--- config.mk ---
export PLATFORM = ihp-sg13g2
export DESIGN_NAME = multi_digit_integer_display_controller
export DESIGN_NICKNAME = d
export VERILOG_FILES = /design/src/rtl/multi_digit_integer_display_controller.sv
export SDC_FILE = /design/constraint.sdc
export NUM_CORES = 1
export LEC_CHECK = 0
export BUFFER_PORTS_ARGS = -buffer_cell sg13g2_buf_1
export CELL_PAD_IN_SITES_DETAIL_PLACEMENT = 0
export CELL_PAD_IN_SITES_GLOBAL_PLACEMENT = 2
export CORE_UTILIZATION = 44
export DETAILED_ROUTE_END_ITERATION = 6
export PLACE_DENSITY = 0.94
export SETUP_SLACK_MARGIN = 0.02
export SYNTH_ARGS = -nofsm -noshare
export SYNTH_HDL_FRONTEND = slang
export SYNTH_SLANG_ARGS = --single-unit
--- constraint.sdc ---
create_clock -name clk -period 5.3 [get_ports clk]
set_input_delay 0.53 -clock clk [delete_from_list [all_inputs] [get_ports clk]]
set_output_delay 0.53 -clock clk [all_outputs]
set_load 0.005 [all_outputs]
--- src/rtl/multi_digit_integer_display_controller.sv ---
// Sequential double-dabble integer-to-BCD converter feeding a multiplexed seven-segment bank.
// Build option SIGNED_DISPLAY_EN: two's-complement input, magnitude conversion and minus-sign rendering.
module multi_digit_integer_display_controller #(
  parameter int unsigned BINARY_WIDTH       = 8,
  parameter int unsigned NUM_DIGITS         = 3,
  parameter int unsigned SCAN_DIVIDER       = 50000,
  parameter int unsigned ACTIVE_LOW_OUTPUTS = 1
) (
  input  logic                      clk,
  input  logic                      reset_n,
  input  logic [BINARY_WIDTH-1:0]   display_integer,
  input  logic                      load,
  output logic                      busy,
  output logic [4*NUM_DIGITS-1:0]   bcd_data,
  output logic                      overflow,
  output logic [7:0]                segment_bits,
  output logic [NUM_DIGITS-1:0]     digit_enable,
  output logic                      digit_change_tick
);

  localparam int unsigned BCD_W  = 4 * NUM_DIGITS;
  localparam int unsigned CNT_W  = $clog2(BINARY_WIDTH + 1);
  localparam int unsigned SCAN_W = $clog2(SCAN_DIVIDER);
  localparam int unsigned IDX_W  = (NUM_DIGITS > 1) ? $clog2(NUM_DIGITS) : 1;

  localparam logic [7:0]            SEG_IDLE = (ACTIVE_LOW_OUTPUTS != 0) ? 8'hFF : 8'h00;
  localparam logic [NUM_DIGITS-1:0] EN_IDLE  = (ACTIVE_LOW_OUTPUTS != 0) ? {NUM_DIGITS{1'b1}}
                                                                         : {NUM_DIGITS{1'b0}};

  localparam logic [1:0] ST_IDLE    = 2'd0;
  localparam logic [1:0] ST_CONVERT = 2'd1;
  localparam logic [1:0] ST_COMMIT  = 2'd2;

  logic [1:0]              state;
  logic [BINARY_WIDTH-1:0] shift_reg;
  logic [BCD_W-1:0]        work_bcd;
  logic                    work_ovf;
  logic [CNT_W-1:0]        bit_cnt;
  logic                    pending_valid;
  logic [BINARY_WIDTH-1:0] pending_value;

  logic                    start;
  logic [BINARY_WIDTH-1:0] capture_raw;
  logic [BINARY_WIDTH-1:0] capture_mag;
  logic [BCD_W-1:0]        adj_bcd;
  logic                    commit_now;
  logic                    commit_ovf;
  logic [BCD_W-1:0]        bcd_next;
  logic                    ovf_next;
`ifdef SIGNED_DISPLAY_EN
  logic                    capture_neg;
  logic                    work_neg;
  logic                    neg_reg;
  logic                    neg_next;
`endif

  logic [SCAN_W-1:0]       scan_cnt;
  logic [IDX_W-1:0]        scan_idx;
  logic [IDX_W-1:0]        scan_idx_next;
  logic                    scan_wrap;
  logic [7:0]              glyph;
  logic [NUM_DIGITS-1:0]   onehot;
  logic [3:0]              sel_digit;
  int unsigned             sel_pos;
  int unsigned             msd_pos;

  function automatic logic [7:0] seven_seg(input logic [3:0] d);
    case (d)
      4'd0:    return 8'h3F;
      4'd1:    return 8'h06;
      4'd2:    return 8'h5B;
      4'd3:    return 8'h4F;
      4'd4:    return 8'h66;
      4'd5:    return 8'h6D;
      4'd6:    return 8'h7D;
      4'd7:    return 8'h07;
      4'd8:    return 8'h7F;
      4'd9:    return 8'h6F;
      default: return 8'h00;
    endcase
  endfunction

  assign busy       = (state != ST_IDLE);
  assign commit_now = (state == ST_COMMIT);

  // A load arriving in the commit cycle is newer than anything pending, so it wins.
  assign start       = ((state == ST_IDLE) && load) ||
                       (commit_now && (load || pending_valid));
  assign capture_raw = (commit_now && !load) ? pending_value : display_integer;

`ifdef SIGNED_DISPLAY_EN
  assign capture_neg = capture_raw[BINARY_WIDTH-1];
  assign capture_mag = capture_neg ? (~capture_raw + BINARY_WIDTH'(1)) : capture_raw;
  // Negative values give up the top digit to the minus sign.
  assign commit_ovf  = work_ovf | (work_neg & (work_bcd[BCD_W-1 -: 4] != 4'd0));
`else
  assign capture_mag = capture_raw;
  assign commit_ovf  = work_ovf;
`endif

  always_comb begin
    adj_bcd = work_bcd;
    for (int unsigned i = 0; i < NUM_DIGITS; i++) begin
      if (work_bcd[4*i +: 4] >= 4'd5)
        adj_bcd[4*i +: 4] = work_bcd[4*i +: 4] + 4'd3;
    end
  end

  always_ff @(posedge clk or negedge reset_n) begin
    if (!reset_n) begin
      state         <= ST_IDLE;
      pending_valid <= 1'b0;
      pending_value <= '0;
    end else begin
      case (state)
        ST_IDLE: begin
          if (load)
            state <= ST_CONVERT;
        end
        ST_CONVERT: begin
          if (bit_cnt == CNT_W'(BINARY_WIDTH - 1))
            state <= ST_COMMIT;
          if (load) begin
            pending_valid <= 1'b1;
            pending_value <= display_integer;
          end
        end
        ST_COMMIT: begin
          pending_valid <= 1'b0;
          state         <= (load || pending_valid) ? ST_CONVERT : ST_IDLE;
        end
        default: state <= ST_IDLE;
      endcase
    end
  end

  always_ff @(posedge clk or negedge reset_n) begin
    if (!reset_n) begin
      shift_reg <= '0;
      work_bcd  <= '0;
      work_ovf  <= 1'b0;
      bit_cnt   <= '0;
`ifdef SIGNED_DISPLAY_EN
      work_neg  <= 1'b0;
`endif
    end else if (start) begin
      shift_reg <= capture_mag;
      work_bcd  <= '0;
      work_ovf  <= 1'b0;
      bit_cnt   <= '0;
`ifdef SIGNED_DISPLAY_EN
      work_neg  <= capture_neg;
`endif
    end else if (state == ST_CONVERT) begin
      work_bcd  <= {adj_bcd[BCD_W-2:0], shift_reg[BINARY_WIDTH-1]};
      shift_reg <= {shift_reg[BINARY_WIDTH-2:0], 1'b0};
      work_ovf  <= work_ovf | adj_bcd[BCD_W-1];
      bit_cnt   <= bit_cnt + CNT_W'(1);
    end
  end

  assign bcd_next = commit_now ? work_bcd : bcd_data;
  assign ovf_next = commit_now ? commit_ovf : overflow;
`ifdef SIGNED_DISPLAY_EN
  assign neg_next = commit_now ? work_neg : neg_reg;
`endif

  always_ff @(posedge clk or negedge reset_n) begin
    if (!reset_n) begin
      bcd_data <= '0;
      overflow <= 1'b0;
`ifdef SIGNED_DISPLAY_EN
      neg_reg  <= 1'b0;
`endif
    end else begin
      bcd_data <= bcd_next;
      overflow <= ovf_next;
`ifdef SIGNED_DISPLAY_EN
      neg_reg  <= neg_next;
`endif
    end
  end

  assign scan_wrap = (scan_cnt == SCAN_W'(SCAN_DIVIDER - 1));

  always_comb begin
    scan_idx_next = scan_idx;
    if (scan_wrap)
      scan_idx_next = (scan_idx == IDX_W'(NUM_DIGITS - 1)) ? '0 : scan_idx + IDX_W'(1);
  end

  // Rendered from next-state values so the registered glyph always agrees with the
  // enable and the committed result on the same edge.
  always_comb begin
    sel_pos   = 0;
    msd_pos   = 0;
    sel_digit = 4'd0;
    onehot    = '0;
    glyph     = 8'h00;
    for (int unsigned i = 0; i < NUM_DIGITS; i++) begin
      if (bcd_next[4*i +: 4] != 4'd0)
        msd_pos = i;
      if (scan_idx_next == IDX_W'(i)) begin
        sel_pos   = i;
        sel_digit = bcd_next[4*i +: 4];
        onehot[i] = 1'b1;
      end
    end
    if (ovf_next)
      glyph = 8'h40;
    else if (sel_pos <= msd_pos)
      glyph = seven_seg(sel_digit);
`ifdef SIGNED_DISPLAY_EN
    else if (neg_next && (sel_pos == msd_pos + 1))
      glyph = 8'h40;
`endif
  end

  always_ff @(posedge clk or negedge reset_n) begin
    if (!reset_n) begin
      scan_cnt          <= '0;
      scan_idx          <= '0;
      digit_change_tick <= 1'b0;
      segment_bits      <= SEG_IDLE;
      digit_enable      <= EN_IDLE;
    end else begin
      scan_cnt          <= scan_wrap ? '0 : scan_cnt + SCAN_W'(1);
      scan_idx          <= scan_idx_next;
      digit_change_tick <= scan_wrap;
      segment_bits      <= glyph ^ SEG_IDLE;
      digit_enable      <= onehot ^ EN_IDLE;
    end
  end

endmodule

==> summary.txt, run 1 <==
OUTCOME
-----------------------------------------------------------------------------------------------
Result of the run                                                                  finished with violations
Failing checks                                                                     max-fanout violations

CLOCK TREE
-----------------------------------------------------------------------------------------------
Number of cells upsized or downsized after cts                                                0
Root Buffer Master                                                                 sg13g2_buf_4
Inserted Clock Buffers                                                                       17
Clock input transition at the sequential cells of the worst setup and hold paths          30 ps
Buffers inserted during post-CTS setup optimization                                           0
Maximum level of the CTS H-tree                                                               4
Clock network latency to the later pin of the worst-skew pair                            330 ps
Number of hold buffers added after cts                                                        0
CTS Buffer Depth                                                                              2
Total clock sinks                                                                            78
TritonCTS clock tree                                                                      built

SYNTHESIS
-----------------------------------------------------------------------------------------------
Net count after synthesis                                                                   416
Post-synth cell types                                                                        28
Yosys synthesis warning count                                                                 1
Top cells by area in the synthesized netlist                                       sg13g2_dfrbpq_1, sg13g2_mux2_1, sg13g2_nand2_1, sg13g2_o21ai_1, sg13g2_nor2_1
Avg Cell Area, Syn                                                                   17.6 sq um
Share of the synthesized area in the top cell type                                        53.5%
Area leader, netlist                                                               sg13g2_dfrbpq_1
Mapped Cells                                                                                405
Flip-flop and latch count after synthesis                                                    78
Proportion of synthesized chip area in sequential cells                                   53.5%
Area of the mapped netlist                                                           7140 sq um

PLACE
-----------------------------------------------------------------------------------------------
Number of input and output port buffers inserted                                             35
Placed instance count                                                                       453
Worst slack after detailed placement                                                    3180 ps
Post-Place Cell Area                                                                 7470 sq um
Placer Congestion                                                                         0.466
HPWL reported at the end of detailed placement                                          8.50 mm

FINAL LAYOUT
-----------------------------------------------------------------------------------------------
Antenna diode instance count                                                                  0
Number of flip-flops in the largest register                                                 16
Top reg by flops                                                                       scan_cnt
Non-Filler Instances                                                                        472
Largest registers in the final layout                                              scan_cnt: 16 flops, bcd_data: 12 flops, work_bcd: 12 flops
Signed area change from the synthesized netlist to the final layout                       10.2%
Total number of nets in the final design                                                    483
Final core occ                                                                            49.8%
Layout cell share with drive strength beyond 1                                            4.66%
Area of all placed cells without fillers                                             7870 sq um

GLOBAL ROUTING
-----------------------------------------------------------------------------------------------
Antenna violations before repair                                                              0
Wire length of the first global-routing pass                                            18.2 mm
Residual overflow from global routing                                                         0
Vias in the first global route                                                             2997
Pin count of the biggest net entering global routing                                         17
Global-route total usage across every layer                                               5.96%

STA
-----------------------------------------------------------------------------------------------
Final TNS setup                                                                            0 ps
Hold slack                                                                               278 ps
RSZ-0062 raised after global routing                                                      false
Worst setup slack after layout                                                          3150 ps
Number of max-slew violations in the final report                                             0
Max Freq                                                                              0.464 GHz
Period Utilization, post-route                                                            40.6%
Worst rel slew slack                                                                      86.9%
Final number of hold-violating endpoints                                                      0
Pins over their fanout limit                                                                  1
Worst Tran Pin Value                                                                     329 ps
Final min period                                                                        2150 ps
Final-report setup violation count                                                            0
Worst-case clock skew                                                                   4.78 ps

FLOORPLAN
-----------------------------------------------------------------------------------------------
Effective utilization at floorplan                                                        45.2%
Number of rows created at floorplan                                                          33
DIE WIDTH                                                                                162 um
I/O pin count                                                                                37
Core outline area                                                                   15800 sq um
Die footprint                                                                       26400 sq um
Die outline height                                                                       162 um
Number of tap cells added at floorplan                                                        0

ROUTING
-----------------------------------------------------------------------------------------------
Routed wire length                                                                      11.2 mm
Routed length on Metal2                                                                 6.13 mm
Via Count                                                                                  2954
Average wire length per cell after detail routing                                       23.6 um
Final antenna-violating net count                                                             0
Via-per-instance ratio                                                                     6.26
Total length of routed Metal4 wires                                                      209 um
Max layer used                                                                           Metal4
Number of iterations in the first detailed-routing pass                                       4
Number of remaining DRC errors                                                                0
Number of design-rule violations left by the first detailed-router iteration                131
Routed length on Metal3                                                                 4.82 mm

POWER
-----------------------------------------------------------------------------------------------
Leakage Power                                                                            536 nW
IR drop worst, VDD                                                                      4.64 mV
Overall power after layout                                                              1.86 mW
Areal power density over the cells                                                  237 nW/um^2

WORST HOLD PATH
-----------------------------------------------------------------------------------------------
Hold Crit Start                                                                      bit_cnt[3]
Endpoint of the worst hold-timing path                                                 state[1]
Cell depth of the worst min-delay path                                                        1
Class of the most critical hold timing path                                        flop to flop

WORST SETUP PATH
-----------------------------------------------------------------------------------------------
R2r startpoint                                                                         state[0]
Arrival @ worst endpoint                                                                2360 ps
Critical Path Fanout Max                                                                      8
Crit Reg-Reg Endpoint                                                              segment_bits[3]
Nature of the critical path startpoint                                                     flop
Launch point of the critical path                                                      state[0]
R2R depth                                                                                    10
CP Data Required Time                                                                   5510 ps
Setup crit end kind                                                                        flop
Slack of the worst reg-to-reg path                                                      3150 ps
Path type of the worst setup path                                                  flop to flop

RUN
-----------------------------------------------------------------------------------------------
Total of max-cap violations                                                                   0

-- placed cells by master, fill, tap and decap left out, types with 2 or more instances in the layout --
master           netlist  routed
sg13g2_a21o_1          2       2
sg13g2_a21oi_1        17      17
sg13g2_a221oi_1       10      10
sg13g2_a22oi_1        14      14
sg13g2_and2_1          3       3
sg13g2_and4_1         10      10
sg13g2_buf_1          14      66
sg13g2_buf_8           1      16
sg13g2_dfrbpq_1       78      78
sg13g2_inv_1          20      22
sg13g2_mux2_1         27      27
sg13g2_nand2_1        54      54
sg13g2_nand2b_1       10      10
sg13g2_nand3_1        12      12
sg13g2_nand4_1         6       6
sg13g2_nor2_1         30      30
sg13g2_nor2b_1        12      12
sg13g2_nor3_1          3       3
sg13g2_nor4_1          2       2
sg13g2_nor4_2          5       5
sg13g2_o21ai_1        37      37
sg13g2_or2_1          10      10
sg13g2_or4_1           2       2
sg13g2_xnor2_1         9       9
sg13g2_xor2_1         12      12
-- synthesized netlist by cell type --
master	instances
sg13g2_dfrbpq_1	78
sg13g2_nand2_1	54
sg13g2_o21ai_1	37
sg13g2_nor2_1	30
sg13g2_mux2_1	27
sg13g2_inv_1	20
sg13g2_a21oi_1	17
sg13g2_a22oi_1	14
sg13g2_buf_1	14
sg13g2_nand3_1	12
sg13g2_nor2b_1	12
sg13g2_xor2_1	12
sg13g2_a221oi_1	10
sg13g2_and4_1	10
sg13g2_nand2b_1	10
sg13g2_or2_1	10
sg13g2_xnor2_1	9
sg13g2_nand4_1	6
sg13g2_nor4_2	5
sg13g2_and2_1	3
sg13g2_buf_2	3
sg13g2_nor3_1	3
sg13g2_a21o_1	2
sg13g2_nor4_1	2
sg13g2_or4_1	2
sg13g2_buf_8	1
sg13g2_nand3b_1	1
sg13g2_tiehi	1
-- layer usage --
layer	vias to the layer above	GRT usage, %
Metal2	1305	14.9
Metal5	-	0
Metal1	1605	-
Metal4	0	0
Metal3	44	9.55
-- cell families after synthesis --
| logic type | share of synthesized area, % |
|---|---|
| muxes | 6.86 |
| buffers and inverters | 3.66 |
| AOI/OAI and AO/OA | 11.4 |
| other | 0.102 |
| DFF | 53.5 |
| xor gates and xnor gates | 4.27 |
| and+or+nand+nor | 20.2 |
-- worst max-delay path: stages, from the launching register on --
cell and delay [ps]:
sg13g2_dfrbpq_1 240, sg13g2_nand2b_1 120, sg13g2_buf_1 180, sg13g2_buf_1 210, sg13g2_buf_1 230, sg13g2_mux2_1 220, sg13g2_and4_1 100, sg13g2_nor4_1 230
sg13g2_nand2_1 190, sg13g2_o21ai_1 140, sg13g2_and4_1 180
-- worst max path at each step --
stage                     depth (start not counted)  slack, ps         endpoint
after floorplan                                   8       3570  segment_bits[5]
after global placement                           10       3280  segment_bits[3]
after detailed placement                         10       3180  segment_bits[3]
after CTS                                        10       3160  segment_bits[3]
after global routing                             10       2890  segment_bits[3]
final                                            10       3150  segment_bits[3]
-- layout make-up --
class,instances,area [sq um]
clock buffers,17,392
clock inverters,2,10.9
fillers,904,7930
inverters,20,109
multi-input cells,288,3050
flip-flops and latches,78,3820
tie cells,1,7.26
repair buffers,66,479
-- power breakdown --
part           switching [mW]  total [mW]  internal [mW]
Sequential             0.0808        1.11           1.03
Clock                   0.147       0.376          0.228
Combinational           0.203       0.381          0.178
Total                   0.431        1.86           1.43
Power figures use the tool's default switching activity.
==> run 2: changes to the inputs <==
--- a/config.mk
+++ b/config.mk
@@ -5,12 +5,13 @@
 export SDC_FILE = /design/constraint.sdc
 export NUM_CORES = 1
 export LEC_CHECK = 0
+export ABC_AREA = 1
 export BUFFER_PORTS_ARGS = -buffer_cell sg13g2_buf_1
 export CELL_PAD_IN_SITES_DETAIL_PLACEMENT = 0
 export CELL_PAD_IN_SITES_GLOBAL_PLACEMENT = 2
-export CORE_UTILIZATION = 44
+export CORE_UTILIZATION = 39
 export DETAILED_ROUTE_END_ITERATION = 6
-export PLACE_DENSITY = 0.94
+export PLACE_DENSITY = 0.89
 export SETUP_SLACK_MARGIN = 0.02
 export SYNTH_ARGS = -nofsm -noshare
 export SYNTH_HDL_FRONTEND = slang
==> constraint.sdc (replaced) <==
create_clock -name clk -period 2.09 [get_ports clk]
set_input_delay 0.209 -clock clk [delete_from_list [all_inputs] [get_ports clk]]
set_output_delay 0.209 -clock clk [all_outputs]
set_load 0.005 [all_outputs]
==> summary.txt, run 2 <==
CLOCK TREE
-----------------------------------------------------------------------------------------------
Number of hold buffers added after cts                                                        0   unchanged
Root Buffer Master                                                                 sg13g2_buf_4   unchanged
Maximum level of the CTS H-tree                                                               4   unchanged
Inserted Clock Buffers                                                                       17   unchanged
Total clock sinks                                                                            78   unchanged
Number of cells upsized or downsized after cts                                                0   unchanged
Clock network latency to the later pin of the worst-skew pair                            340 ps   was 330 ps
CTS Buffer Depth                                                                              2   unchanged
Buffers inserted during post-CTS setup optimization                                           0   unchanged
Clock input transition at the sequential cells of the worst setup and hold paths          30 ps   about the same
TritonCTS clock tree                                                                      built   unchanged

WORST HOLD PATH
-----------------------------------------------------------------------------------------------
Class of the most critical hold timing path                                        primary input to flop   was flop to flop
Cell depth of the worst min-delay path                                                        3   was 1

STA
-----------------------------------------------------------------------------------------------
Final number of hold-violating endpoints                                                      0   unchanged
Worst-case clock skew                                                                   10.2 ps   was 4.78 ps
RSZ-0062 raised after global routing                                                      false   unchanged
Worst rel slew slack                                                                      84.5%   was 86.9%
Period Utilization, post-route                                                            84.6%   was 40.6%
Max Freq                                                                              0.565 GHz   was 0.464 GHz
Final TNS setup                                                                            0 ps   unchanged
Final-report setup violation count                                                            0   unchanged
Worst Tran Pin Value                                                                     389 ps   was 329 ps
Final min period                                                                        1770 ps   was 2150 ps
Pins over their fanout limit                                                                  1   unchanged
Number of max-slew violations in the final report                                             0   unchanged

SYNTHESIS
-----------------------------------------------------------------------------------------------
Xor-xnor portion of the synthesized cell area                                             1.57%   was 4.27%
Avg Cell Area, Syn                                                                   16.0 sq um   was 17.6 sq um
Basic-gate share of the synthesized area counting and, or, nand and nor cells             21.5%   was 20.2%
Top cells by area in the synthesized netlist                                       sg13g2_dfrbpq_1, sg13g2_nand2_1, sg13g2_a21oi_1, sg13g2_nor2_1, sg13g2_inv_1   was sg13g2_dfrbpq_1, sg13g2_mux2_1, sg13g2_nand2_1, sg13g2_o21ai_1, sg13g2_nor2_1
Post-synth cell types                                                                        26   was 28
Most frequent cell after synthesis                                                 sg13g2_dfrbpq_1   unchanged
Net count after synthesis                                                                   417   was 416
Proportion of synthesized chip area in sequential cells                                   58.9%   was 53.5%
Yosys synthesis warning count                                                                 1   unchanged
Area leader, netlist                                                               sg13g2_dfrbpq_1   unchanged
Flip-flop and latch count after synthesis                                                    78   unchanged
Top_reg_cell synth                                                                 sg13g2_dfrbpq_1   unchanged
Dominant combinational cell family by area after synthesis                         simple AND/OR/NAND/NOR gates   unchanged
Compound-Gate Fraction of Synth Area                                                      12.1%   was 11.4%
Most frequent cells after synthesis                                                sg13g2_dfrbpq_1, sg13g2_nand2_1, sg13g2_inv_1   was sg13g2_dfrbpq_1, sg13g2_nand2_1, sg13g2_o21ai_1
Share of the synthesized area in the top cell type                                        58.9%   was 53.5%
Mapped Cells                                                                                406   was 405
Area of the mapped netlist                                                           6490 sq um   was 7140 sq um
Portion of netlist area occupied by mux cells                                                0%   was 6.86%

FLOORPLAN
-----------------------------------------------------------------------------------------------
Number of tap cells added at floorplan                                                        0   unchanged
DIE WIDTH                                                                                164 um   was 162 um
Effective utilization at floorplan                                                        40.4%   was 45.2%
Core outline area                                                                   16000 sq um   was 15800 sq um
Number of rows created at floorplan                                                          33   unchanged
Die footprint                                                                       26900 sq um   was 26400 sq um
Die outline height                                                                       164 um   was 162 um
I/O pin count                                                                                37   unchanged

GLOBAL ROUTING
-----------------------------------------------------------------------------------------------
Antenna violations before repair                                                              0   unchanged
Vias in the first global route                                                             2890   was 2997
Wire length of the first global-routing pass                                            17.6 mm   was 18.2 mm
Global-route total usage across every layer                                               5.74%   was 5.96%
Pin count of the biggest net entering global routing                                         17   unchanged
Residual overflow from global routing                                                         0   unchanged

WORST SETUP PATH
-----------------------------------------------------------------------------------------------
Largest stage delay on the critical path                                                 240 ps   about the same
CP Data Required Time                                                                   2300 ps   was 5510 ps
Worst path cell trace                                                              nand2_2 -> nor3_2 -> nand4_1 -> a21oi_1 -> nor2_1 -> nand2_1 -> nand3_1 -> inv_2 -> nand2_2 -> nand2_2 -> nand2_2 -> a21oi_1   was nand2b_1 -> buf_1 -> buf_1 -> buf_1 -> mux2_1 -> and4_1 -> nor4_1 -> nand2_1 -> o21ai_1 -> and4_1
Most frequent CP cell                                                              sg13g2_nand2_2   was sg13g2_buf_1
Slowest stage cell, crit path                                                      sg13g2_nand4_1   was sg13g2_dfrbpq_1
Critical path buffers and inverters                                                           1   was 3
Nature of the critical path startpoint                                                     flop   unchanged
Setup crit end kind                                                                        flop   unchanged
Instance count on the critical path                                                          12   was 10
Path type of the worst setup path                                                  flop to flop   unchanged
R2R depth                                                                                    12   was 10
Cell family contributing the most delay on the critical path                       simple AND/OR/NAND/NOR gates   unchanged
Critical Path Fanout Max                                                                      5   was 8
Arrival @ worst endpoint                                                                1980 ps   was 2360 ps

ROUTING
-----------------------------------------------------------------------------------------------
Total length of routed Metal4 wires                                                       89 um   was 209 um
Routed wire length                                                                      10.3 mm   was 11.2 mm
Number of remaining DRC errors                                                                0   unchanged
Routed length on Metal2                                                                 5.48 mm   was 6.13 mm
Routed length on Metal3                                                                 4.75 mm   was 4.82 mm
Average wire length per cell after detail routing                                       21.5 um   was 23.6 um
Final antenna-violating net count                                                             0   unchanged
Number of iterations in the first detailed-routing pass                                       4   unchanged
Number of design-rule violations left by the first detailed-router iteration                 90   was 131
Via-per-instance ratio                                                                     5.77   was 6.26
Via Count                                                                                  2766   was 2954

POWER
-----------------------------------------------------------------------------------------------
IR drop worst, VDD                                                                      10.3 mV   was 4.64 mV
Overall power after layout                                                              4.93 mW   was 1.86 mW
Leakage Power                                                                            577 nW   was 536 nW
Areal power density over the cells                                                  676 nW/um^2   was 237 nW/um^2

FINAL LAYOUT
-----------------------------------------------------------------------------------------------
Top reg by flops                                                                       scan_cnt   unchanged
Total number of nets in the final design                                                    490   was 483
Non-Filler Instances                                                                        479   was 472
Most common cell after layout, fill and taps aside                                 sg13g2_dfrbpq_1   unchanged
Antenna diode instance count                                                                  0   unchanged
Signed area change from the synthesized netlist to the final layout                       12.3%   was 10.2%
Area of combinational cells with multiple inputs                                     2280 sq um   was 3050 sq um
Largest registers in the final layout                                              scan_cnt: 16 flops, bcd_data: 12 flops, work_bcd: 12 flops   unchanged
Area occupied by registers                                                           3820 sq um   unchanged
Layout cell share with drive strength beyond 1                                            6.89%   was 4.66%
Highest-count cells in the layout ignoring fill and taps                           sg13g2_dfrbpq_1, sg13g2_nand2_1, sg13g2_inv_1, sg13g2_buf_1, sg13g2_nor2_1   was sg13g2_dfrbpq_1, sg13g2_buf_1, sg13g2_nand2_1, sg13g2_o21ai_1, sg13g2_nor2_1
Fill cell count                                                                             982   was 904
Number of flip-flops in the largest register                                                 16   unchanged

OUTCOME
-----------------------------------------------------------------------------------------------
Failing checks                                                                     max-fanout violations   unchanged
Result of the run                                                                  finished with violations   unchanged

PLACE
-----------------------------------------------------------------------------------------------
Number of input and output port buffers inserted                                             35   unchanged
Placed instance count                                                                       460   was 453
HPWL reported at the end of detailed placement                                          8.00 mm   was 8.50 mm
Placer Congestion                                                                         0.463   was 0.466

RUN
-----------------------------------------------------------------------------------------------
Total of max-cap violations                                                                   0   unchanged

-- run 2: cell count changes in the layout (fill, tap and decap cells not counted), sizes merged, moves of 8 or more --
cell    before  now
nor2        30   51
and4        10    0
nand2b      10    1
or2         10    0
mux2        27    0
inv         22   62
xor2        12    4
a221oi      10    0
a22oi       14    3
nand2       54   65
a21oi       17   43
nand3       12   25
nor3         3   12
-- run 2: where the power goes --
group	total, mW	switching (mW)	internal [mW]
logic	1.11	0.711	0.400
clock network	0.962	0.382	0.580
registers	2.85	0.148	2.71
-- run 2: worst paths after layout --
kind	from	endpoint	slack (ps)
setup / recovery	scan_cnt[0]	segment_bits[2]	320
hold / removal	display_integer[3]	pending_value[3]	60
setup reg to reg	scan_cnt[0]	segment_bits[2]	320
hold reg to reg	scan_cnt[2]	scan_cnt[2]	280
max in group asynchronous	reset_n	segment_bits[2]	1270
min in group asynchronous	reset_n	pending_value[6]	170
-- run 2: cell families (layout without fill, tap and decap cells) --
logic type,after synthesis,count (layout)
buffers and inverters,67,140
XOR/XNOR,7,7
other,1,1
AND/OR/NAND/NOR,169,169
flip-flops,78,78
AO/OA/AOI/OAI,84,84
-- run 2: cell type report --
type,instances,area share (%)
Timing Repair Buffer,61,6.13
Clock buffer,17,5.38
Multi-Input combinational cell,260,31.2
Sequential cell,78,52.5
Tie cell,1,0.0996
Clock inverter,2,0.149
Inverter,60,4.56
-- run 2: layer usage --
layer,vias to the layer above,GRT usage (%),part of all wire (%)
Metal1,1521,-,-
Metal2,1221,14.2,53
Metal3,24,9.28,46
Metal4,0,0,0.86
Metal5,-,0,0
-- run 2: through the flow --
step / hold slack, ps / utilization [%] / instance area, sq um / worst slack (ps)
after floorplan: 257 / - / 6490 / 624
after global placement: 268 / 42.9 / 6880 / 412
after detailed placement: 274 / 42.9 / 6880 / 345
after CTS: 46.5 / 45.4 / 7280 / 346
after global routing: 38.2 / 45.4 / 7280 / 137
final: 59.4 / 45.4 / 7280 / 321
-- run 2: tightest hold or removal path, cell delays in order --
cell and delay (ps):
sg13g2_buf_1 50, sg13g2_inv_1 40, sg13g2_o21ai_1 60
